The PDK used here is ASAP7 with modified .lib files: the timing, capacitance and power values were changed, while the .lef, .gds and wire RC files are unchanged. All results below are for the modified .lib, and differ from what the original PDK gives.

--- src/rtl/multicycle_control.sv ---
// Multi-cycle control FSM for the RV32I core: fetches over a ready handshake,
// sequences the datapath strobes, counts retired instructions, halts on illegal encodings.
module multicycle_control #(
    parameter int unsigned DATA_WIDTH  = 32,
    parameter int unsigned INSTR_WIDTH = 32
) (
    input  logic                   clk,
    input  logic                   rst_n,
    input  logic [INSTR_WIDTH-1:0] instr,
    input  logic                   mem_ready,
    input  logic                   zero,
    input  logic                   lt,
    input  logic                   ltu,
    output logic [INSTR_WIDTH-1:0] ir,
    output logic [2:0]             imm_sel,
    output logic                   mem_req,
    output logic                   mem_we,
    output logic                   addr_sel,
    output logic                   alu_src_a,
    output logic [1:0]             alu_src_b,
    output logic [1:0]             alu_op,
    output logic                   pc_we,
    output logic [1:0]             pc_src,
    output logic                   reg_we,
    output logic [1:0]             result_sel,
    output logic                   illegal,
    output logic [DATA_WIDTH-1:0]  instret
);

    localparam logic [6:0] OP_R      = 7'b0110011;
    localparam logic [6:0] OP_I      = 7'b0010011;
    localparam logic [6:0] OP_LUI    = 7'b0110111;
    localparam logic [6:0] OP_AUIPC  = 7'b0010111;
    localparam logic [6:0] OP_LOAD   = 7'b0000011;
    localparam logic [6:0] OP_STORE  = 7'b0100011;
    localparam logic [6:0] OP_BRANCH = 7'b1100011;
    localparam logic [6:0] OP_JAL    = 7'b1101111;
    localparam logic [6:0] OP_JALR   = 7'b1100111;

    typedef enum logic [3:0] {
        S_FETCH, S_DECODE, S_EXEC, S_MEMADDR, S_MEMRD,
        S_MEMWR, S_BRANCH, S_JUMP, S_WB, S_HALT
    } state_t;

    state_t     state, next_state;
    logic [6:0] opcode;
    logic [2:0] funct3;
    logic       taken;

    assign opcode = ir[6:0];
    assign funct3 = ir[14:12];

    // State, instruction register, retire counter and sticky halt flag
    always_ff @(posedge clk or negedge rst_n) begin
        if (!rst_n) begin
            state   <= S_FETCH;
            ir      <= '0;
            instret <= '0;
            illegal <= 1'b0;
        end else begin
            state <= next_state;
            if (state == S_FETCH && mem_ready)
                ir <= instr;
            if (pc_we)
                instret <= instret + DATA_WIDTH'(1);
            if (next_state == S_HALT)
                illegal <= 1'b1;
        end
    end

    // Branch condition by funct3; 010/011 are not valid branches
    always_comb begin
        taken = 1'b0;
        case (funct3)
            3'b000:  taken = zero;
            3'b001:  taken = !zero;
            3'b100:  taken = lt;
            3'b101:  taken = !lt;
            3'b110:  taken = ltu;
            3'b111:  taken = !ltu;
            default: taken = 1'b0;
        endcase
    end

    // Next state and combinational datapath controls
    always_comb begin
        next_state = state;
        imm_sel    = 3'b000;
        mem_req    = 1'b0;
        mem_we     = 1'b0;
        addr_sel   = 1'b0;
        alu_src_a  = 1'b0;
        alu_src_b  = 2'b00;
        alu_op     = 2'b00;
        pc_we      = 1'b0;
        pc_src     = 2'b00;
        reg_we     = 1'b0;
        result_sel = 2'b00;

        case (opcode)
            OP_LUI, OP_AUIPC: imm_sel = 3'b001;
            OP_STORE:         imm_sel = 3'b010;
            OP_LOAD:          imm_sel = 3'b100;
            OP_JAL:           imm_sel = 3'b011;
            OP_BRANCH:        imm_sel = 3'b111;
            default:          imm_sel = 3'b000;
        endcase

        case (state)
            S_FETCH: begin
                mem_req = 1'b1;
                if (mem_ready)
                    next_state = S_DECODE;
            end
            S_DECODE: begin
                case (opcode)
                    OP_R, OP_I, OP_LUI, OP_AUIPC: next_state = S_EXEC;
                    OP_LOAD, OP_STORE:            next_state = S_MEMADDR;
                    OP_BRANCH:                    next_state = S_BRANCH;
                    OP_JAL, OP_JALR:              next_state = S_JUMP;
                    default:                      next_state = S_HALT;
                endcase
            end
            S_EXEC: begin
                case (opcode)
                    OP_R:     begin alu_src_a = 1'b1; alu_src_b = 2'b00; alu_op = 2'b10; end
                    OP_I:     begin alu_src_a = 1'b1; alu_src_b = 2'b01; alu_op = 2'b10; end
                    OP_LUI:   begin alu_src_b = 2'b01; alu_op = 2'b11; end
                    default:  begin alu_src_b = 2'b01; alu_op = 2'b00; end
                endcase
                next_state = S_WB;
            end
            S_MEMADDR: begin
                alu_src_a  = 1'b1;
                alu_src_b  = 2'b01;
                next_state = (opcode == OP_STORE) ? S_MEMWR : S_MEMRD;
            end
            S_MEMRD: begin
                mem_req   = 1'b1;
                addr_sel  = 1'b1;
                alu_src_a = 1'b1;
                alu_src_b = 2'b01;
                if (mem_ready)
                    next_state = S_WB;
            end
            S_MEMWR: begin
                mem_req  = 1'b1;
                mem_we   = 1'b1;
                addr_sel = 1'b1;
                if (mem_ready) begin
                    pc_we      = 1'b1;
                    next_state = S_FETCH;
                end
            end
            S_BRANCH: begin
                alu_src_a = 1'b1;
                alu_op    = 2'b01;
                if (funct3 == 3'b010 || funct3 == 3'b011) begin
                    next_state = S_HALT;
                end else begin
                    pc_we      = 1'b1;
                    pc_src     = taken ? 2'b01 : 2'b00;
                    next_state = S_FETCH;
                end
            end
            S_JUMP: begin
                reg_we     = 1'b1;
                result_sel = 2'b10;
                pc_we      = 1'b1;
                if (opcode == OP_JALR) begin
                    alu_src_a = 1'b1;
                    alu_src_b = 2'b01;
                    pc_src    = 2'b10;
                end else begin
                    pc_src = 2'b01;
                end
                next_state = S_FETCH;
            end
            S_WB: begin
                reg_we     = 1'b1;
                pc_we      = 1'b1;
                result_sel = (opcode == OP_LOAD) ? 2'b01 : 2'b00;
                next_state = S_FETCH;
            end
            S_HALT:  next_state = S_HALT;
            default: next_state = S_FETCH;
        endcase

        // Reset kills any in-flight request or write in the same cycle
        if (!rst_n) begin
            mem_req = 1'b0;
            mem_we  = 1'b0;
            pc_we   = 1'b0;
            reg_we  = 1'b0;
        end
    end

endmodule
--- config.mk ---
export PLATFORM = asap7
export DESIGN_NAME = multicycle_control
export DESIGN_NICKNAME = d
export VERILOG_FILES = /design/src/rtl/multicycle_control.sv
export SDC_FILE = /design/constraint.sdc
export NUM_CORES = 1
export LEC_CHECK = 0
export ABC_AREA = 0
export ABC_CLOCK_PERIOD_IN_PS = 510
export BUFFER_PORTS_ARGS = -buffer_cell BUFx2_ASAP7_75t_R
export CAP_MARGIN = 30
export CORE_ASPECT_RATIO = 0.75
export CORE_MARGIN = 1.5
export CORE_UTILIZATION = 54
export CORNER = TC
export CTS_CLUSTER_DIAMETER = 15
export DETAILED_ROUTE_END_ITERATION = 7
export GPL_TIMING_DRIVEN = 0
export PLACE_DENSITY = 0.91
export RECOVER_POWER = 50
export SETUP_SLACK_MARGIN = 5.0
export SLEW_MARGIN = 20
export SYNTH_ARGS = -nofsm -noshare
export SYNTH_HDL_FRONTEND = slang
export SYNTH_SLANG_ARGS = --single-unit
export TC_NLDM_LIB_FILES = /design/modified/asap7sc7p5t_AO_RVT_TT_nldm_211120.lib /design/modified/asap7sc7p5t_INVBUF_RVT_TT_nldm_220122.lib /design/modified/asap7sc7p5t_OA_RVT_TT_nldm_211120.lib /design/modified/asap7sc7p5t_SIMPLE_RVT_TT_nldm_211120.lib /design/modified/asap7sc7p5t_SEQ_RVT_TT_nldm_220123.lib
--- constraint.sdc ---
# times in ps, capacitances in fF
create_clock -name clk -period 510 [get_ports clk]
set_input_delay 127.5 -clock clk [delete_from_list [all_inputs] [get_ports clk]]
set_output_delay 127.5 -clock clk [all_outputs]
set_load 0.5 [all_outputs]
--- asap7_excerpts/config.mk ---
# From asap7/config.mk (excerpt)
# A value set with ?= is a default, which the design's own settings replace.
export DONT_USE_CELLS          = *x1p*_ASAP7* *xp*_ASAP7*
export DONT_USE_CELLS          += SDF* ICG*
export IO_PLACER_H             ?= M4
export IO_PLACER_V             ?= M5
export MIN_ROUTING_LAYER       ?= M2
export MIN_CLK_ROUTING_LAYER   ?= M4
export MAX_ROUTING_LAYER       ?= M7
--- asap7_excerpts/tech.lef ---
# From asap7/lef/asap7_tech_1x_201209.lef (excerpt)
LAYER M1
  TYPE ROUTING ;
  DIRECTION VERTICAL ;
  PITCH 0.036 ;
  WIDTH 0.018 ;
END M1
LAYER M2
  TYPE ROUTING ;
  DIRECTION HORIZONTAL ;
  WIDTH 0.018 ;
  PITCH 0.045 0.036 ;
END M2
LAYER M3
  TYPE ROUTING ;
  DIRECTION VERTICAL ;
  PITCH 0.036 ;
  WIDTH 0.018 ;
END M3
LAYER M4
  TYPE ROUTING ;
  DIRECTION HORIZONTAL ;
  PITCH 0.048 ;
  WIDTH 0.024 ;
END M4
LAYER M5
  TYPE ROUTING ;
  DIRECTION VERTICAL ;
  PITCH 0.048 ;
  WIDTH 0.024 ;
END M5
LAYER M6
  TYPE ROUTING ;
  DIRECTION HORIZONTAL ;
  PITCH 0.064 ;
  WIDTH 0.032 ;
END M6
LAYER M7
  TYPE ROUTING ;
  DIRECTION VERTICAL ;
  PITCH 0.064 ;
  WIDTH 0.032 ;
  TYPE ROUTING ;
  DIRECTION VERTICAL ;
END M7
# From asap7/lef/asap7sc7p5t_28_R_1x_220121a.lef (excerpt)
SITE asap7sc7p5t
  CLASS CORE ;
  SIZE 0.054 BY 0.270 ;
END asap7sc7p5t
--- asap7_excerpts/setRC.tcl ---
# From asap7/setRC.tcl (excerpt)
# Resistance in kohm and capacitance in fF, per um of wire. Final timing uses extracted values instead.
set_layer_rc -layer M2 -resistance 4.62311E-02 -capacitance 1.84542E-01
set_layer_rc -layer M3 -resistance 3.63251E-02 -capacitance 1.53955E-01
set_layer_rc -layer M4 -resistance 2.03083E-02 -capacitance 1.89434E-01
set_layer_rc -layer M5 -resistance 1.93005E-02 -capacitance 1.71593E-01
set_layer_rc -layer M6 -resistance 1.18619E-02 -capacitance 1.76146E-01
set_layer_rc -layer M7 -resistance 1.25311E-02 -capacitance 1.47030E-01
set_wire_rc -signal -resistance 3.23151E-02 -capacitance 1.73323E-01
set_wire_rc -clock -resistance 5.13971E-02 -capacitance 1.44549E-01
--- asap7_excerpts/modified/cells.lib ---
/* Modified .lib (not the original ASAP7 values) */
/* An excerpt, not the whole library; the values are the modified ones that the flow read. Cells:
   for some kinds of gate, the type with the most total area after synthesis of run 1. It also
   covers part of the worst setup path after layout of run 1. Delay tables are given for some arcs
   of that path, cut to the rows and columns near its slews and loads. Where several tables fit an
   arc's edges, the slowest sets its delay; tables that set no delay on this path are left out.
   Further tables are examples, with their first few index points only. All files have the units and
   conditions of the first. Other cells, attributes and tables are omitted. */
/* /design/modified/asap7sc7p5t_AO_RVT_TT_nldm_211120.lib (modified) */
library (asap7sc7p5t_AO_RVT_TT_nldm_211120) {
  delay_model : table_lookup;
  capacitive_load_unit (1,ff);
  leakage_power_unit : "1pW";
  time_unit : "1ps";
  voltage_unit : "1V";
  input_threshold_pct_fall : 50;
  input_threshold_pct_rise : 50;
  nom_voltage : 0.7;
  output_threshold_pct_fall : 50;
  output_threshold_pct_rise : 50;
  slew_lower_threshold_pct_fall : 10;
  slew_lower_threshold_pct_rise : 10;
  slew_upper_threshold_pct_fall : 90;
  slew_upper_threshold_pct_rise : 90;
  lu_table_template (delay_template_7x7_x1) {
    variable_1 : input_net_transition;
    variable_2 : total_output_net_capacitance;
  }
  power_lut_template (power_template_7x7_x1) {
    variable_1 : input_transition_time;
    variable_2 : total_output_net_capacitance;
  }
  cell (AO21x1_ASAP7_75t_R) {
    area : 0.08748;
    leakage_power () {
      value : 64.3065;
    }
    pin (Y) {
      direction : output;
      function : "(A1 * A2) + (B)";
      max_capacitance : 46.08;
      internal_power () {
        related_pin : "B";
        when : "(!A1 * !A2)";
        rise_power (power_template_7x7_x1) {
          index_1 ("5, 10, 20");
          index_2 ("0.72, 1.44, 2.88");
          values ( \
            "0.119265, 0.124049, 0.127965", \
            "0.114356, 0.11887, 0.12293", \
            "0.109546, 0.11335, 0.118474" \
          );
        }
      }
    }
    pin (A1) {
      direction : input;
      capacitance : 0.467061;
    }
    pin (A2) {
      direction : input;
      capacitance : 0.478817;
    }
    pin (B) {
      direction : input;
      capacitance : 0.479419;
    }
  }
  cell (AOI221x1_ASAP7_75t_R) {
    area : 0.20412;
    pin (Y) {
      direction : output;
      function : "(!A1 * !B1 * !C) + (!A1 * !B2 * !C) + (!A2 * !B1 * !C) + (!A2 * !B2 * !C)";
      max_capacitance : 46.08;
      timing () {
        related_pin : "C";
        timing_sense : negative_unate;
        timing_type : combinational;
        when : "(A1 * !A2 * B1 * !B2)";
        cell_fall (delay_template_7x7_x1) {
          index_1 ("10, 20, 40");
          index_2 ("1.44, 2.88");
          values ( \
            "17.3265, 25.4057", \
            "21.0195, 29.1879", \
            "27.849, 37.0199" \
          );
        }
      }
    }
    pin (A1) {
      direction : input;
      capacitance : 0.741113;
    }
    pin (A2) {
      direction : input;
      capacitance : 0.701788;
    }
    pin (B1) {
      direction : input;
      capacitance : 0.740846;
    }
    pin (B2) {
      direction : input;
      capacitance : 0.706528;
    }
    pin (C) {
      direction : input;
      capacitance : 0.730173;
    }
  }
}
/* /design/modified/asap7sc7p5t_INVBUF_RVT_TT_nldm_220122.lib (modified) */
library (asap7sc7p5t_INVBUF_RVT_TT_nldm_211120) {
  lu_table_template (delay_template_7x7_x1) {
    variable_1 : input_net_transition;
    variable_2 : total_output_net_capacitance;
  }
  cell (BUFx2_ASAP7_75t_R) {
    area : 0.0729;
    leakage_power () {
      value : 122.783;
    }
    pin (Y) {
      direction : output;
      function : "A";
      max_capacitance : 92.16;
    }
    pin (A) {
      direction : input;
      capacitance : 0.45948;
    }
  }
  cell (BUFx3_ASAP7_75t_R) {
    area : 0.08748;
    pin (Y) {
      direction : output;
      function : "A";
      max_capacitance : 92.16;
      timing () {
        related_pin : "A";
        timing_sense : positive_unate;
        timing_type : combinational;
        cell_rise (delay_template_7x7_x1) {
          index_1 ("10, 20, 40");
          index_2 ("1.44, 2.88, 5.76");
          values ( \
            "19.332, 22.0385, 26.8056", \
            "23.0512, 25.7308, 30.4659", \
            "28.9586, 31.718, 36.5323" \
          );
        }
      }
    }
    pin (A) {
      direction : input;
      capacitance : 0.541447;
    }
  }
  cell (INVx1_ASAP7_75t_R) {
    area : 0.04374;
    leakage_power () {
      value : 54.2283;
    }
    pin (Y) {
      direction : output;
      function : "!A";
      max_capacitance : 46.08;
      timing () {
        related_pin : "A";
        timing_sense : negative_unate;
        timing_type : combinational;
        cell_rise (delay_template_7x7_x1) {
          index_1 ("5, 10");
          index_2 ("0.72, 1.44");
          values ( \
            "7.25251, 10.3333", \
            "9.13433, 12.1967" \
          );
        }
      }
    }
    pin (A) {
      direction : input;
      capacitance : 0.626127;
    }
  }
}
/* /design/modified/asap7sc7p5t_OA_RVT_TT_nldm_211120.lib (modified) */
library (asap7sc7p5t_OA_RVT_TT_nldm_211120) {
  lu_table_template (delay_template_7x7_x1) {
    variable_1 : input_net_transition;
    variable_2 : total_output_net_capacitance;
  }
  cell (OA21x2_ASAP7_75t_R) {
    area : 0.10206;
    leakage_power () {
      value : 147.592;
    }
    pin (Y) {
      direction : output;
      function : "(A1 * B) + (A2 * B)";
      max_capacitance : 92.16;
      timing () {
        related_pin : "A1";
        timing_sense : positive_unate;
        timing_type : combinational;
        cell_rise (delay_template_7x7_x1) {
          index_1 ("5, 10");
          index_2 ("1.44, 2.88, 5.76");
          values ( \
            "27.7661, 32.6208, 41.0469", \
            "29.7681, 34.6195, 43.0352" \
          );
        }
      }
    }
    pin (A1) {
      direction : input;
      capacitance : 0.54359;
    }
    pin (A2) {
      direction : input;
      capacitance : 0.573193;
    }
    pin (B) {
      direction : input;
      capacitance : 0.561201;
    }
  }
}
/* /design/modified/asap7sc7p5t_SIMPLE_RVT_TT_nldm_211120.lib (modified) */
library (asap7sc7p5t_SIMPLE_RVT_TT_nldm_211120) {
  lu_table_template (delay_template_7x7_x1) {
    variable_1 : input_net_transition;
    variable_2 : total_output_net_capacitance;
  }
  power_lut_template (power_template_7x7_x1) {
    variable_1 : input_transition_time;
    variable_2 : total_output_net_capacitance;
  }
  cell (AND2x2_ASAP7_75t_R) {
    area : 0.08748;
    pin (Y) {
      direction : output;
      function : "(A * B)";
      max_capacitance : 92.16;
      timing () {
        related_pin : "A";
        timing_sense : positive_unate;
        timing_type : combinational;
        cell_rise (delay_template_7x7_x1) {
          index_1 ("10, 20, 40, 80");
          index_2 ("1.44, 2.88, 5.76");
          values ( \
            "35.2275, 41.3239, 51.9886", \
            "39.1671, 45.253, 55.8905", \
            "45.6445, 51.8321, 62.6294", \
            "54.9505, 61.4031, 72.2862" \
          );
        }
      }
    }
    pin (A) {
      direction : input;
      capacitance : 0.372161;
    }
    pin (B) {
      direction : input;
      capacitance : 0.405268;
    }
  }
  cell (AND3x1_ASAP7_75t_R) {
    area : 0.08748;
    leakage_power () {
      value : 93.7068;
    }
    pin (Y) {
      direction : output;
      function : "(A * B * C)";
      max_capacitance : 46.08;
      internal_power () {
        related_pin : "C";
        rise_power (power_template_7x7_x1) {
          index_1 ("5, 10, 20");
          index_2 ("0.72, 1.44");
          values ( \
            "0.171147, 0.178612", \
            "0.165519, 0.172642", \
            "0.157222, 0.163685" \
          );
        }
      }
    }
    pin (A) {
      direction : input;
      capacitance : 0.454111;
    }
    pin (B) {
      direction : input;
      capacitance : 0.425822;
    }
    pin (C) {
      direction : input;
      capacitance : 0.425263;
    }
  }
  cell (NAND2x1_ASAP7_75t_R) {
    area : 0.08748;
    leakage_power () {
      value : 51.0919;
    }
    pin (Y) {
      direction : output;
      function : "(!A) + (!B)";
      max_capacitance : 46.08;
      timing () {
        related_pin : "B";
        timing_sense : negative_unate;
        timing_type : combinational;
        cell_rise (delay_template_7x7_x1) {
          index_1 ("20, 40, 80, 160");
          index_2 ("0.72, 1.44");
          values ( \
            "25.0198, 31.5462", \
            "33.4187, 42.3231", \
            "45.4071, 57.7094", \
            "62.9729, 79.5078" \
          );
        }
      }
    }
    pin (A) {
      direction : input;
      capacitance : 0.772343;
    }
    pin (B) {
      direction : input;
      capacitance : 0.772458;
    }
  }
  cell (NOR2x1_ASAP7_75t_R) {
    area : 0.08748;
    leakage_power () {
      value : 82.0628;
    }
    pin (Y) {
      direction : output;
      function : "(!A * !B)";
      max_capacitance : 46.08;
      timing () {
        related_pin : "A";
        timing_sense : negative_unate;
        timing_type : combinational;
        cell_rise (delay_template_7x7_x1) {
          index_1 ("5, 10, 20");
          index_2 ("0.72, 1.44, 2.88");
          values ( \
            "9.68598, 12.614, 18.3823", \
            "11.2552, 14.2064, 20.0046", \
            "13.7466, 17.0305, 22.8599" \
          );
        }
      }
    }
    pin (A) {
      direction : input;
      capacitance : 0.941278;
    }
    pin (B) {
      direction : input;
      capacitance : 0.956149;
    }
  }
  cell (OR4x1_ASAP7_75t_R) {
    area : 0.10206;
    leakage_power () {
      value : 55.0727;
    }
    pin (Y) {
      direction : output;
      function : "(A) + (B) + (C) + (D)";
      max_capacitance : 46.08;
      timing () {
        related_pin : "A";
        timing_sense : positive_unate;
        timing_type : combinational;
        cell_rise (delay_template_7x7_x1) {
          index_1 ("5, 10, 20");
          index_2 ("0.72, 1.44");
          values ( \
            "17.5454, 21.5309", \
            "19.7488, 23.7154", \
            "23.5382, 27.5071" \
          );
        }
      }
    }
    pin (A) {
      direction : input;
      capacitance : 0.584252;
    }
    pin (B) {
      direction : input;
      capacitance : 0.540818;
    }
    pin (C) {
      direction : input;
      capacitance : 0.536821;
    }
    pin (D) {
      direction : input;
      capacitance : 0.555887;
    }
  }
  cell (TIEHIx1_ASAP7_75t_R) {
    area : 0.04374;
    leakage_power () {
      value : 0.920675;
    }
    pin (H) {
      direction : output;
      function : "1";
    }
  }
  cell (XNOR2x1_ASAP7_75t_R) {
    area : 0.17496;
    leakage_power () {
      value : 225.378;
    }
    pin (Y) {
      direction : output;
      function : "(A * B) + (!A * !B)";
      max_capacitance : 46.08;
      timing () {
        related_pin : "A";
        timing_sense : positive_unate;
        timing_type : combinational;
        when : "B";
        cell_rise (delay_template_7x7_x1) {
          index_1 ("5, 10, 20");
          index_2 ("0.72, 1.44, 2.88");
          values ( \
            "33.3555, 37.1157, 43.1158", \
            "35.8396, 39.4345, 45.5724", \
            "41.2568, 44.8336, 51.0435" \
          );
        }
      }
    }
    pin (A) {
      direction : input;
      capacitance : 1.20045;
    }
    pin (B) {
      direction : input;
      capacitance : 1.19792;
    }
  }
}
/* /design/modified/asap7sc7p5t_SEQ_RVT_TT_nldm_220123.lib (modified) */
library (asap7sc7p5t_SEQ_RVT_TT_nldm_220123) {
  lu_table_template (delay_template_7x7) {
    variable_1 : input_net_transition;
    variable_2 : total_output_net_capacitance;
  }
  power_lut_template (passive_power_template_7x1) {
    variable_1 : input_transition_time;
  }
  cell (DFFASRHQNx1_ASAP7_75t_R) {
    area : 0.37908;
    leakage_power () {
      value : 204.874;
    }
    pin (QN) {
      direction : output;
      function : "IQN";
      max_capacitance : 46.08;
      timing () {
        related_pin : "CLK";
        timing_sense : non_unate;
        timing_type : rising_edge;
        cell_rise (delay_template_7x7) {
          index_1 ("10, 20, 40");
          index_2 ("1.44, 2.88, 5.76, 11.52");
          values ( \
            "68.6708, 78.7419, 95.3893, 124.038", \
            "72.6506, 82.7108, 99.3525, 128.025", \
            "79.2152, 89.2882, 105.935, 134.579" \
          );
        }
      }
    }
    pin (CLK) {
      direction : input;
      capacitance : 0.337916;
      internal_power () {
        when : "(!D * !RESETN * !SETN * !QN)";
        rise_power (passive_power_template_7x1) {
          index_1 ("5, 10");
          values ( \
            "0.288375, 0.285237" \
          );
        }
      }
    }
    pin (D) {
      direction : input;
      capacitance : 0.410026;
    }
    pin (RESETN) {
      direction : input;
      capacitance : 0.540047;
    }
    pin (SETN) {
      direction : input;
      capacitance : 0.787999;
    }
    ff (IQN,IQNN) {
      clear : "!SETN";
      clocked_on : "CLK";
      next_state : "!D";
      preset : "!RESETN";
    }
  }
}
The following results are with the modified .lib, not the original.
# [Word-level counts from Yosys, hierarchy flattened]
# Cells that the tools add are included.
[word_totals] register_bits=69 latch_bits=0 mem_bits_rw=0 rom_bits=0 input_bits=38 out_inout_bits=82 word_cells=82 mem_count=0
[classes] addsub=1 multipliers=0 div=0 n_lt_le_gt_ge=0 eq_ne=26 shifts=0 mux=34 n_bitwise=0 reduce_logical=17
[op_table] operator="32-bit by 1-bit adder with 32-bit output (second input constant)" count=1
[op_table] operator="4-bit case mux with 8 select lines" count=1
[op_table] operator="7-bit by 6-bit == test with 1-bit output (second input constant)" count=3
[op_table] operator="7-bit == test (second input constant)" count=3
[op_table] operator="1-bit 2-to-1 mux" count=18
[op_table] operator="4-bit by 3-bit == test with 1-bit output (second input constant)" count=4
[op_table] operator="4-bit 2-to-1 mux" count=4
[op_table] operator="2-bit case mux with 2 select lines" count=4
[op_table] operator="4-bit case mux with 4 select lines" count=1
[op_table] operator="3-bit case mux with 5 select lines" count=1
[op_table] operator="7-bit by 5-bit == test with 1-bit output (second input constant)" count=2
[op_table] operator="2-bit OR reduction" count=7
[op_table] operator="3-bit == test (second input constant)" count=4
[op_table] operator="4-bit == test (second input constant)" count=3
[op_table] operator="1-bit case mux with 3 select lines" count=3
[op_table] operator="4-bit by 2-bit == test with 1-bit output (second input constant)" count=2
[op_table] operator="7-bit by 2-bit == test with 1-bit output (second input constant)" count=1
[op_table] operator="3-bit by 2-bit == test with 1-bit output (second input constant)" count=2
[op_table] operator="1-bit case mux with 6 select lines" count=1
[op_table] operator="3-bit OR reduction" count=2
[op_table] operator="4-bit by 1-bit == test with 1-bit output (second input constant)" count=1
[op_table] operator="4-bit zero test" count=1
[op_table] operator="4-bit OR reduction" count=1
[op_table] operator="3-bit by 1-bit == test with 1-bit output (second input constant)" count=1
[op_table] operator="other kinds (5)" count=7

# [Depth between registers and ports, before layout]
# Gate-level depths: netlist of run 1.
[depth] depth_word=5 ltp_mapped=9 depth_no_buf=6

# [Least setup slack after synthesis of run 1]
# OpenSTA, ideal clock, no wires.
[synth_timing] path_type="register to output" start="reg ir[6]" end="out alu_src_a" arrival_time_ps=316.0 required_time_ps=382.5 path_slack_ps=66.5 path_stages_with_launch=8 path_buffers=1 path_cell_list="DFFASRHQNx1 > BUFx2 > INVx1 > AND3x1 > AND3x1 > AND2x2 > AOI221x1 > NAND2x1"
[synth_via] elab_chain_cells=4 word_cells_on_any_way=7 cone_classes="3 x eq/ne; 3 x mux; 1 x reduce/logical"
[synth_rtl] item="start, declared" line="14" rtl="output logic [INSTR_WIDTH-1:0] ir,"
[synth_rtl] item="start signal, assigned" line="63" rtl="ir <= instr;"
[synth_rtl] item="7-bit by 5-bit == test with 1-bit output / 7-bit by 6-bit == test with 1-bit output (equally long branches)" line="125" rtl="case (opcode)"
[synth_rtl] item="2-bit OR reduction (no source line)"
[synth_rtl] item="1-bit 2-to-1 mux" line="125"
[synth_rtl] item="1-bit case mux with 3 select lines *" line="109" rtl="case (state)"
[synth_rtl] item="end, declared" line="19" rtl="output logic alu_src_a,"
# Mark *: on every way between the ends. The rest lies on a longest branch, timed or not.

# [Worst setup path in the final report of run 1]
[layout_timing] start="reg ir[4]" end="out alu_src_a"
# Same word-level chain as after synthesis.

# [Cells and area after synthesis of run 1, for the excerpt's cell types]
[synth_cell_usage] cell_type="DFFASRHQNx1" count=69 total_area_um2=26.157
[synth_cell_usage] cell_type="AND3x1" count=46 total_area_um2=4.024
[synth_cell_usage] cell_type="AO21x1" count=40 total_area_um2=3.499
[synth_cell_usage] cell_type="XNOR2x1" count=20 total_area_um2=3.499
[synth_cell_usage] cell_type="INVx1" count=75 total_area_um2=3.280
[synth_cell_usage] cell_type="OR4x1" count=16 total_area_um2=1.633
[synth_cell_usage] cell_type="BUFx2" count=17 total_area_um2=1.239
[synth_cell_usage] cell_type="AND2x2" count=11 total_area_um2=0.962
[synth_cell_usage] cell_type="OA21x2" count=6 total_area_um2=0.612
[synth_cell_usage] cell_type="BUFx3" count=6 total_area_um2=0.525
[synth_cell_usage] cell_type="NAND2x1" count=3 total_area_um2=0.262
[synth_cell_usage] cell_type="AOI221x1" count=1 total_area_um2=0.204
[synth_cell_usage] cell_type="NOR2x1" count=2 total_area_um2=0.175
[synth_cell_usage] cell_type="TIEHIx1" count=1 total_area_um2=0.044
[synth_cell_usage] cell_type="types not in the excerpt (17)" count=72 total_area_um2=8.223
[synth_cell_usage] cell_type="total" count=385 total_area_um2=54.340

# [Slew, load and delay along the final worst setup path of run 1]
# Extracted parasitics: loads include the wires, and delays are computed at the effective capacitance, not at the whole load.
[layout_path_start] path_type="register to output" launch_clk_at_ps=67.4
[layout_arcs] cell_type="DFFASRHQNx1" pins="CLK -> QN" edge_in_out="rise -> rise" wire_delay_in_ps=0.0 input_transition_ps=21.4 fanout=6 load_cap_fF=3.95 cell_delay_ps=89.2 out_arrival_ps=156.6
[layout_arcs] cell_type="AND3x4" pins="A -> Y" edge_in_out="rise -> rise" wire_delay_in_ps=0.4 input_transition_ps=58.5 fanout=2 load_cap_fF=1.71 cell_delay_ps=62.4 out_arrival_ps=219.4
[layout_arcs] cell_type="AND3x1" pins="B -> Y" edge_in_out="rise -> rise" wire_delay_in_ps=0.1 input_transition_ps=21.4 fanout=2 load_cap_fF=1.55 cell_delay_ps=52.1 out_arrival_ps=271.6
[layout_arcs] cell_type="AND2x2" pins="A -> Y" edge_in_out="rise -> rise" wire_delay_in_ps=0.3 input_transition_ps=35.3 fanout=2 load_cap_fF=1.73 cell_delay_ps=45.3 out_arrival_ps=317.2
[layout_arcs] cell_type="AOI221x1" pins="C -> Y" edge_in_out="rise -> fall" wire_delay_in_ps=0.1 input_transition_ps=22.8 fanout=2 load_cap_fF=1.82 cell_delay_ps=24.1 out_arrival_ps=341.4
[layout_arcs] cell_type="NAND2x1" pins="B -> Y" edge_in_out="fall -> rise" wire_delay_in_ps=0.2 input_transition_ps=41.0 fanout=1 load_cap_fF=0.74 cell_delay_ps=34.0 out_arrival_ps=375.6
[layout_arcs] cell_type="BUFx3" pins="A -> Y" edge_in_out="rise -> rise" wire_delay_in_ps=0.1 input_transition_ps=35.4 fanout=1 load_cap_fF=1.19 cell_delay_ps=27.1 out_arrival_ps=402.8
[layout_capture] arrival_time_ps=402.9 required_time_ps=382.5 path_slack_ps=-20.4

The following results are with the modified .lib, not the original.
==> results of run 1 <==
power breakdown:
part	switching (mW)	internal (mW)
combinational	0.126	0.204
clock	0.0474	0.0620
sequential	0.0246	0.207
logic make-up after synthesis:
logic type | share of synthesized area
and+or+nand+nor | 0.209
AOI/OAI and AO/OA | 0.109
xor gates and xnor gates | 0.0969
buffers and inverters | 0.102
other | 0.00161
DFF | 0.481
flip-flops by register name (all words and copies together), names as in the netlist:
register,count
ir,32
illegal,1
state,4
instret,32
per-stage QoR:
step	area [um^2]	TNS (ps)	hold WS (ps)	power (mW)	util
after floorplan	57.3	0	78.6	0.429	-
after global placement	67.7	-2838	79.5	0.510	0.700
after detailed placement	68.4	-146	79.4	0.517	0.707
after CTS	72.3	-23.2	48.4	0.662	0.748
after global routing	72.6	-106	51.0	0.694	0.751
final	72.6	-49.3	54.2	0.671	0.751
per-layer routing:
metal / vias to the layer above / global-route usage / wire (um)
M2: 2353 / 0.199 / 425
M5: 0 / 0.0333 / 78
M4: 93 / 0.0443 / 187
M7: - / 0 / 0
M3: 423 / 0.193 / 666
M6: 0 / 0 / 0
M1: 1627 / - / -
repair_timing:
item                       CTS  global route
setup buffers               21             5
setup endpoints to repair    5             6
resized for setup           13             7
pin swaps                   10             4
gates cloned                 0             0
synth_stat cells, types with 2 or more instances:
cell         number  area share
BUFx2            17       0.023
OA21x2            6       0.011
OA211x2           2      0.0043
AND4x1            6       0.011
AND3x1           46       0.074
OAI21x1           4      0.0086
AOI21x1           2      0.0043
NOR2x1            2      0.0032
DFFASRHQNx1      69        0.48
AND2x2           11       0.018
INVx1            75       0.060
AO32x1            3      0.0064
AND5x1            2      0.0043
XNOR2x1          20       0.064
BUFx3             6      0.0097
OR2x2             6      0.0097
XNOR2x2          11       0.032
OR4x1            16       0.030
OR3x1            16       0.026
BUFx6f            3      0.0080
AO21x1           40       0.064
OR5x1            11       0.024
NAND2x1           3      0.0048
area by class of cell:
class	count	area, um^2	share of cell area
Sequential cell	69	26.2	0.360
Multi-Input combinational cell	212	22.9	0.316
Timing Repair Buffer	146	11.4	0.157
Inverter	76	3.40	0.0468
Tie cell	70	3.06	0.0422
Buffer	25	2.20	0.0303
Tap cell	62	1.81	0.0249
Clock buffer	10	1.36	0.0187
Clock inverter	6	0.335	0.00462
path summary, 6_finish.rpt:
check,start,end,cells past startpoint
worst min register to register,ir[27],ir[27],2
min in group clk,ir[27],ir[27],2
worst max-delay path,ir[4],alu_src_a,6
worst max register to register,instret[1],instret[24],7
max in group asynchronous,rst_n,state[2],2
worst min-delay path,rst_n,instret[0],1
==> flow_metrics.env, run 1 <==
export IMPL_ios=120
export IMPL_die_x_um=14.6
export IMPL_io_buffers=118
export IMPL_fillers=459
export IMPL_critPathKind="reg2out"
export IMPL_fin_crit_sh=1.04
export IMPL_htreeDepth=3
export IMPL_grt_pass1_wl_mm=2.10
export IMPL_worstMarginPinSlew_ps=117
export IMPL_critical_path_cell_chain="AND3x4 -> AND3x1 -> AND2x2 -> AOI221x1 -> NAND2x1 -> BUFx3"
export IMPL_drive_above_1_share=0.378
export IMPL_drt_iter0_drc=100
export IMPL_final_nets=647
export IMPL_fmax_mhz=1890
export IMPL_post_route_drc_count=0
export IMPL_vias_per_cell=6.65
export IMPL_end_kind="output port"
export IMPL_hp_class="in2async"
export IMPL_synth_main_ff_cell="DFFASRHQNx1"
export IMPL_outcome="finished with violations"
export IMPL_setup_slack_ps=-20.4
export IMPL_peakVddDrop_v=0.00297
export IMPL_fp_row_count=31
export IMPL_cp_num_buf_inv=1
export IMPL_mostFrequentLayoutCells="BUFx2 (129), INVx1 (73), DFFASRHQNx1 (69), TIEHIx1 (69), AND3x1 (42)"
export IMPL_cp_slowest_cell="DFFASRHQNx1"
export IMPL_cp_max_fo=6
export IMPL_setup_viol=3
export IMPL_clock_sinks=69
export IMPL_globalplace_congestion=0.572
export IMPL_first_global_vias=4265
export IMPL_drt_pass1_iterations=4
export IMPL_fin_cells=676
export IMPL_place_inst=635
export IMPL_violations="setup timing"
export IMPL_path_clk_slew_ps=22
export IMPL_start_util=0.562
export IMPL_cpLargestDelayFamily="simple AND/OR/NAND/NOR gates"
export IMPL_yosysUniqueCellTypes=31
export IMPL_gr_usage_all_layers=0.0957
export IMPL_cts_buffers=9
export IMPL_r2r_slack_ps=57
export IMPL_wl_mm=1.36
export IMPL_maxCapViolations=0
export IMPL_clk_latency_ps=69
export IMPL_diodes=0
export IMPL_yosysSeqAreaShare=0.481
export IMPL_grt_max_degree=31
export IMPL_area_delta_synth_final_pct=33.7
export IMPL_die_y_um=11.7
export IMPL_cts_hold_buf=0
export IMPL_synth_avg_cell_area_um2=0.141
export IMPL_cpPeakStageDelay_ps=89
export IMPL_synth_area_um2=54.3
export IMPL_core_um2=96.7
export IMPL_yosysWarnings=1
export IMPL_crit_path_start_kind="flop"
export IMPL_clock_root_buffer="BUFx4"
export IMPL_hold_viol=0
export IMPL_slew_viol_final=0
export IMPL_ys_ff_latch=69
export IMPL_power_density_nw_per_um2=9230
export IMPL_ys_async_sr_fraction=1.00
export IMPL_rsz0062_at_grt="true"
export IMPL_gr_total_overflow=0
export IMPL_max_slew_margin_rel=0.634
export IMPL_dp_hpwl_mm=1.02
export IMPL_cts_tree="built"
export IMPL_ant_nets=0
export IMPL_arrival_ps=403
export IMPL_die_area_um2=170
export IMPL_drt_wirelength_per_cell_um=2.01
export IMPL_place_ws_ps=-50.4
export IMPL_synth_cells=385
export IMPL_finalCriticalPeriod_ps=530
export IMPL_crit_required_ps=383
export IMPL_final_common_cell="BUFx2"
export IMPL_via_count=4496
export IMPL_leakage_nw=49.2
export IMPL_skew_ps=4.25
export IMPL_clockBufferDepth=2
No activity file was read; power rests on OpenSTA's default activity.
==> run 2, diff against run 1 <==
--- a/config.mk
+++ b/config.mk
@@ -9,7 +9,6 @@
 export ABC_CLOCK_PERIOD_IN_PS = 510
 export BUFFER_PORTS_ARGS = -buffer_cell BUFx2_ASAP7_75t_R
 export CAP_MARGIN = 30
-export CORE_ASPECT_RATIO = 0.75
 export CORE_MARGIN = 1.5
 export CORE_UTILIZATION = 54
 export CORNER = TC
@@ -18,6 +17,7 @@
 export GPL_TIMING_DRIVEN = 0
 export PLACE_DENSITY = 0.91
 export RECOVER_POWER = 50
+export REMOVE_ABC_BUFFERS = 1
 export SETUP_SLACK_MARGIN = 5.0
 export SLEW_MARGIN = 20
 export SYNTH_ARGS = -nofsm -noshare
The following results are with the modified .lib, not the original.
==> run 2 against run 1 <==
Net effect: the flow still finishes with violations (setup timing); via count down 2.3%; count of clock-buffer cells in the layout stayed put; power fell by 3.7%; critical path depth is 1 higher; routed wire length is 6.4% lower; clock skew rose by 2.8 ps; cell area fell by 1.9%; die area shrank 0.37%; worst setup slack worse by 5.7 ps; first-iteration DRC count grew 38%; highest routed layer unchanged.
==> flow_metrics.env, run 2 (synthesized netlist as in run 1, its figures left out) <==
export IMPL_p_seq_frac=0.360
export IMPL_start_util=0.560
export IMPL_io_buffers=118
export IMPL_diodes=0
export IMPL_place_ws_ps=-66.1
export IMPL_p_comb_frac=0.496
export IMPL_reg2reg_to="instret[8]"
export IMPL_r2r_start="state[3]"
export IMPL_core_um2=97.1
export IMPL_critical_path_cell_chain="INVx1 -> AND3x4 -> AND3x1 -> AND2x2 -> AOI221x1 -> NAND2x1 -> BUFx3"
export IMPL_gr_usage_all_layers=0.0917
export IMPL_finalCriticalPeriod_ps=536
export IMPL_area_delta_synth_final_pct=31.1
export IMPL_path_clk_slew_ps=36
export IMPL_drt_wirelength_per_cell_um=1.91
export IMPL_clock_root_buffer="BUFx2"
export IMPL_hold_viol=0
export IMPL_crit_required_ps=383
export IMPL_internal_power_uw=452
export IMPL_arrival_ps=409
export IMPL_drive_above_1_share=0.354
export IMPL_cts_buffers=9
export IMPL_dp_hpwl_um=975
export IMPL_violations="setup timing"
export IMPL_slew_viol_final=0
export IMPL_grt_pass1_wl_mm=1.99
export IMPL_ant_nets=0
export IMPL_setup_slack_ps=-26.1
export IMPL_final_nets=626
export IMPL_gr_total_overflow=0
export IMPL_globalplace_congestion=0.554
export IMPL_die_area_um2=170
export IMPL_cts_hold_buf=0
export IMPL_crit_path_start_kind="flop"
export IMPL_fin_cells=665
export IMPL_vias_per_cell=6.61
export IMPL_ios=120
export IMPL_reg2reg_depth=9
export IMPL_wl_mm=1.27
export IMPL_max_slew_margin_rel=0.545
export IMPL_cp_slowest_cell="DFFASRHQNx1"
export IMPL_postLayoutCoreUtil=0.734
export IMPL_drt_pass1_iterations=4
export IMPL_die_y_um=13.0
export IMPL_final_common_cell="BUFx2"
export IMPL_fmax_mhz=1870
export IMPL_switching_share=0.299
export IMPL_power_density_nw_per_um2=9060
export IMPL_grt_max_degree=39
export IMPL_fin_crit_sh=1.05
export IMPL_end_kind="output port"
export IMPL_clkPwrFrac=0.144
export IMPL_skew_ps=7.06
export IMPL_setup_viol=4
export IMPL_peakVddDrop_v=0.00350
export IMPL_mostFrequentLayoutCells="BUFx2 (123), INVx1 (74), DFFASRHQNx1 (69), TIEHIx1 (69), AND3x1 (43)"
export IMPL_fillers=480
export IMPL_via_count=4394
export IMPL_p_switching_uw=193
export IMPL_critPathKind="reg2out"
export IMPL_clk_latency_ps=68
export IMPL_clockBufferDepth=2
export IMPL_cp_max_fo=6
export IMPL_tns_ps=-78.5
export IMPL_clock_sinks=69
export IMPL_drt_iter0_drc=138
export IMPL_htreeDepth=3
export IMPL_fp_row_count=36
export IMPL_outcome="finished with violations"
export IMPL_leakage_nw=46.6
export IMPL_post_route_drc_count=0
export IMPL_rsz0062_at_grt="true"
export IMPL_hp_class="in2async"
export IMPL_r2r_slack_ps=21
export IMPL_top_regs="instret (32), ir (32), state (4)"
export IMPL_first_global_vias=4117
export IMPL_maxCapViolations=0
export IMPL_cpPeakStageDelay_ps=79
export IMPL_worstMarginPinSlew_ps=146
export IMPL_place_inst=629
export IMPL_cts_tree="built"
export IMPL_die_x_um=13.0
==> run 2: changes by cell type in the layout (fill, tap and decap cells not counted), moves of 2 or more <==
| cell | delta |
|---|---|
| BUFx12f | +2 |
| BUFx2 | -6 |
| BUFx3 | -9 |
| BUFx4 | -9 |
| BUFx4f | +3 |
| INVx2 | -2 |
==> run 2: per-layer routing <==
layer	share of wire	vias up	GRT usage	routed length (um)
M1	-	1580	-	-
M2	0.30	2376	0.187	387
M3	0.51	357	0.187	642
M4	0.13	81	0.0410	170
M5	0.056	0	0.0345	71
M6	0	0	0	0
M7	0	-	0	0
==> run 2: repair_timing <==
action,in CTS,in global routing
endpoints found under the setup margin,8,5
pin swaps,6,2
cloned,0,0
resized for setup,17,2
setup buffers,14,6
==> run 2: power groups by stage <==
stage	clock network, mW	registers [mW]	logic (mW)
floorplan	0	0.237	0.180
global placement	0	0.241	0.258
detailed placement	0	0.243	0.276
CTS	0.0941	0.232	0.310
global route	0.0992	0.235	0.336
finish	0.0929	0.233	0.320
==> run 2: how the worst max path moves through the flow <==
stage / startpoint / to / cells after the start
after global routing: ir[1] / alu_src_b[0] / 7
after floorplan: state[2] / ir[21] / 3
after detailed placement: rst_n / pc_we / 8
after CTS: ir[2] / alu_src_b[0] / 7
after global placement: rst_n / pc_we / 5
final: ir[1] / alu_src_b[0] / 7
==> run 2: area by class of cell <==
cell class              count  area (um^2)  area share
clock inverters             6        0.335     0.00471
inverters                  76         3.40      0.0477
flip-flops and latches     69         26.2       0.367
multi-input cells         212         23.0       0.322
tie cells                  70         3.06      0.0430
repair buffers            150         12.1       0.170
well taps                  72         2.10      0.0295
clock buffers              10         1.09      0.0153
==> run 2: critical path: cells and delay by family, from the launching register on <==
kind	cells	cell delay, ps
AND/OR/NAND/NOR	4	187
buffers and inverters	2	49
AO/OA/AOI/OAI	1	24
flip-flops	1	79
==> run 2: per-stage QoR <==
step | cell area [um^2] | hold WS [ps] | power (mW)
3_5_place_dp | 67.5 | 80.0 | 0.518
4_1_cts | 70.8 | 50.9 | 0.636
6_report | 71.3 | 50.4 | 0.646
2_1_floorplan | 55.1 | 78.6 | 0.417
3_3_place_gp | 65.8 | 79.6 | 0.499
5_1_grt | 71.3 | 44.1 | 0.670
==> run 3, diff against run 2 <==
--- a/config.mk
+++ b/config.mk
@@ -6,19 +6,20 @@
 export NUM_CORES = 1
 export LEC_CHECK = 0
 export ABC_AREA = 0
-export ABC_CLOCK_PERIOD_IN_PS = 510
+export ABC_CLOCK_PERIOD_IN_PS = 650
 export BUFFER_PORTS_ARGS = -buffer_cell BUFx2_ASAP7_75t_R
 export CAP_MARGIN = 30
 export CORE_MARGIN = 1.5
-export CORE_UTILIZATION = 54
+export CORE_UTILIZATION = 58
 export CORNER = TC
 export CTS_CLUSTER_DIAMETER = 15
 export DETAILED_ROUTE_END_ITERATION = 7
 export GPL_TIMING_DRIVEN = 0
-export PLACE_DENSITY = 0.91
+export PLACE_DENSITY = 0.95
 export RECOVER_POWER = 50
 export REMOVE_ABC_BUFFERS = 1
 export SETUP_SLACK_MARGIN = 5.0
+export SKIP_LAST_GASP = 1
 export SLEW_MARGIN = 20
 export SYNTH_ARGS = -nofsm -noshare
 export SYNTH_HDL_FRONTEND = slang
==> constraint.sdc (replaced) <==
# times in ps, capacitances in fF
create_clock -name clk -period 650 [get_ports clk]
set_input_delay 162.5 -clock clk [delete_from_list [all_inputs] [get_ports clk]]
set_output_delay 162.5 -clock clk [all_outputs]
set_load 0.5 [all_outputs]
The following results are with the modified .lib, not the original.
==> run 3 against run 2 <==
Net effect: count of clock-buffer cells in the layout increased by 1; first-iteration DRC count shrank 33%; combinational power down 32%; sequential power down 21%; cell area shrank 3.4%; sequential cell count unchanged; clock power is 18% lower; routed wire length down 3.5%; the run now ends clean; critical path depth increased by 1; register-to-register slack gained 110 ps; highest routed layer unchanged.
==> flow_metrics.env, run 3 (synthesized netlist as in run 1, its figures left out) <==
export IMPL_cpPeakStageDelay_ps=66
export IMPL_cp_num_buf_inv=6
export IMPL_fillers=428
export IMPL_arrival_ps=469
export IMPL_cp_num_cells=8
export IMPL_drt_iter0_drc=93
export IMPL_crit_path_start_kind="input pin"
export IMPL_start_util=0.595
export IMPL_gr_total_overflow=0
export IMPL_diodes=0
export IMPL_power_uw=479
export IMPL_mostFrequentLayoutCells="BUFx2 (129), INVx1 (76), DFFASRHQNx1 (69), TIEHIx1 (69), AND3x1 (46)"
export IMPL_final_nets=607
export IMPL_first_global_vias=3979
export IMPL_rsz0062_at_grt="false"
export IMPL_clock_sinks=69
export IMPL_reg2reg_to="instret[21]"
export IMPL_finalCriticalPeriod_ps=632
export IMPL_cts_buffers=9
export IMPL_outcome="finished, final reports clean"
export IMPL_die_y_um=12.7
export IMPL_startpoint="rst_n"
export IMPL_skew_ps=8.15
export IMPL_maxCapViolations=0
export IMPL_end_kind="output port"
export IMPL_worst_hold_slack_ps=77.5
export IMPL_setup_slack_ps=18.4
export IMPL_fmax_mhz=1580
export IMPL_hp_class="reg2reg"
export IMPL_worstMarginPinSlew_ps=145
export IMPL_drt_wirelength_per_cell_um=1.90
export IMPL_dp_hpwl_um=984
export IMPL_ios=120
export IMPL_cts_resized_gates=0
export IMPL_hold_viol=0
export IMPL_crit_path_frequent_cell="BUFx2"
export IMPL_leakage_nw=43.0
export IMPL_fin_area_um2=68.8
export IMPL_clock_root_buffer="BUFx2"
export IMPL_htreeDepth=3
export IMPL_final_common_cell="BUFx2"
export IMPL_tns_ps=0
export IMPL_gr_usage_all_layers=0.0944
export IMPL_power_density_nw_per_um2=6950
export IMPL_worstSetupEndpoint="pc_we"
export IMPL_critical_path_cell_chain="BUFx2 -> BUFx16f -> AND4x1 -> AOI211x1 -> BUFx4f -> BUFx6f -> INVx1 -> BUFx2"
export IMPL_post_route_drc_count=0
export IMPL_cp_max_fo=31
export IMPL_core_um2=91.3
export IMPL_area_delta_synth_final_pct=26.6
export IMPL_vias_per_cell=6.66
export IMPL_top_regs="instret (32), ir (32), state (4)"
export IMPL_r2r_slack_ps=131
export IMPL_via_count=4290
export IMPL_crit_required_ps=488
export IMPL_reg2reg_depth=9
export IMPL_ant_nets=0
export IMPL_cpLargestDelayFamily="buffers and inverters"
export IMPL_placed_area_um2=67.4
export IMPL_cp_slowest_cell="AND4x1"
export IMPL_peakVddDrop_v=0.00233
export IMPL_drive_above_1_share=0.322
export IMPL_grt_pass1_wl_mm=1.99
export IMPL_cts_hold_buf=0
export IMPL_die_area_um2=161
export IMPL_slew_viol_final=0
export IMPL_fin_crit_sh=0.972
export IMPL_clockBufferDepth=2
export IMPL_setup_viol=0
export IMPL_place_ws_ps=-2.58
export IMPL_critPathKind="in2out"
export IMPL_cts_tree="built"
export IMPL_r2r_start="state[0]"
export IMPL_grt_max_degree=39
export IMPL_postCtsSetupBuffers=1
export IMPL_die_x_um=12.7
export IMPL_wl_mm=1.23
export IMPL_globalplace_congestion=0.533
export IMPL_drt_pass1_iterations=4
export IMPL_io_buffers=118
export IMPL_path_clk_slew_ps=34
export IMPL_max_slew_margin_rel=0.547
export IMPL_fp_row_count=35
export IMPL_clk_latency_ps=69
run 3: cell count changes in the layout (fill, tap and decap cells not counted), sizes merged:
| cell | delta |
|---|---|
| INV | -1 |
| BUF | -18 |
run 3: layout make-up:
type	count	area, um^2	share of cell area
flip-flops and latches	69	26.2	0.380
tie cells	70	3.06	0.0445
inverters	76	3.34	0.0485
clock buffers	11	1.17	0.0169
clock inverters	5	0.306	0.00445
multi-input cells	212	22.6	0.328
well taps	70	2.04	0.0297
repair buffers	131	10.2	0.148
run 3: worst min path at each step:
stage	startpoint	endpoint	slack, ps	cells past startpoint
6_report	ir[17]	ir[17]	78	2
5_1_grt	ir[17]	ir[17]	80	2
4_1_cts	ir[17]	ir[17]	78	2
3_5_place_dp	ir[30]	ir[30]	80	2
3_3_place_gp	ir[29]	ir[29]	79	2
2_1_floorplan	ir[10]	ir[10]	79	2
run 3: per-stage QoR:
step | utilization | std cells
global placement | 0.720 | 615
CTS | 0.755 | 643
finish | 0.753 | 644
detailed placement | 0.737 | 626
floorplan | - | 427
global route | 0.753 | 644
run 3: tightest hold or removal path, cell delays in order, from the launching register on:
cell,delay [ps]
DFFASRHQNx1,67
INVx1,11
AO21x1,23
run 3: power by group:
part           leakage, nW  switching [mW]  total, mW  internal (mW)
Sequential            7.89          0.0237      0.185          0.162
Combinational         33.5          0.0845      0.217          0.133
Clock                 1.56          0.0377     0.0758         0.0381
run 3: per-layer routing:
metal	vias up	global-route usage	wire length [um]
M7	-	0	0
M6	0	0	0
M5	0	0.0284	53
M4	69	0.0481	174
M3	410	0.190	598
M2	2268	0.197	399
M1	1543	-	-
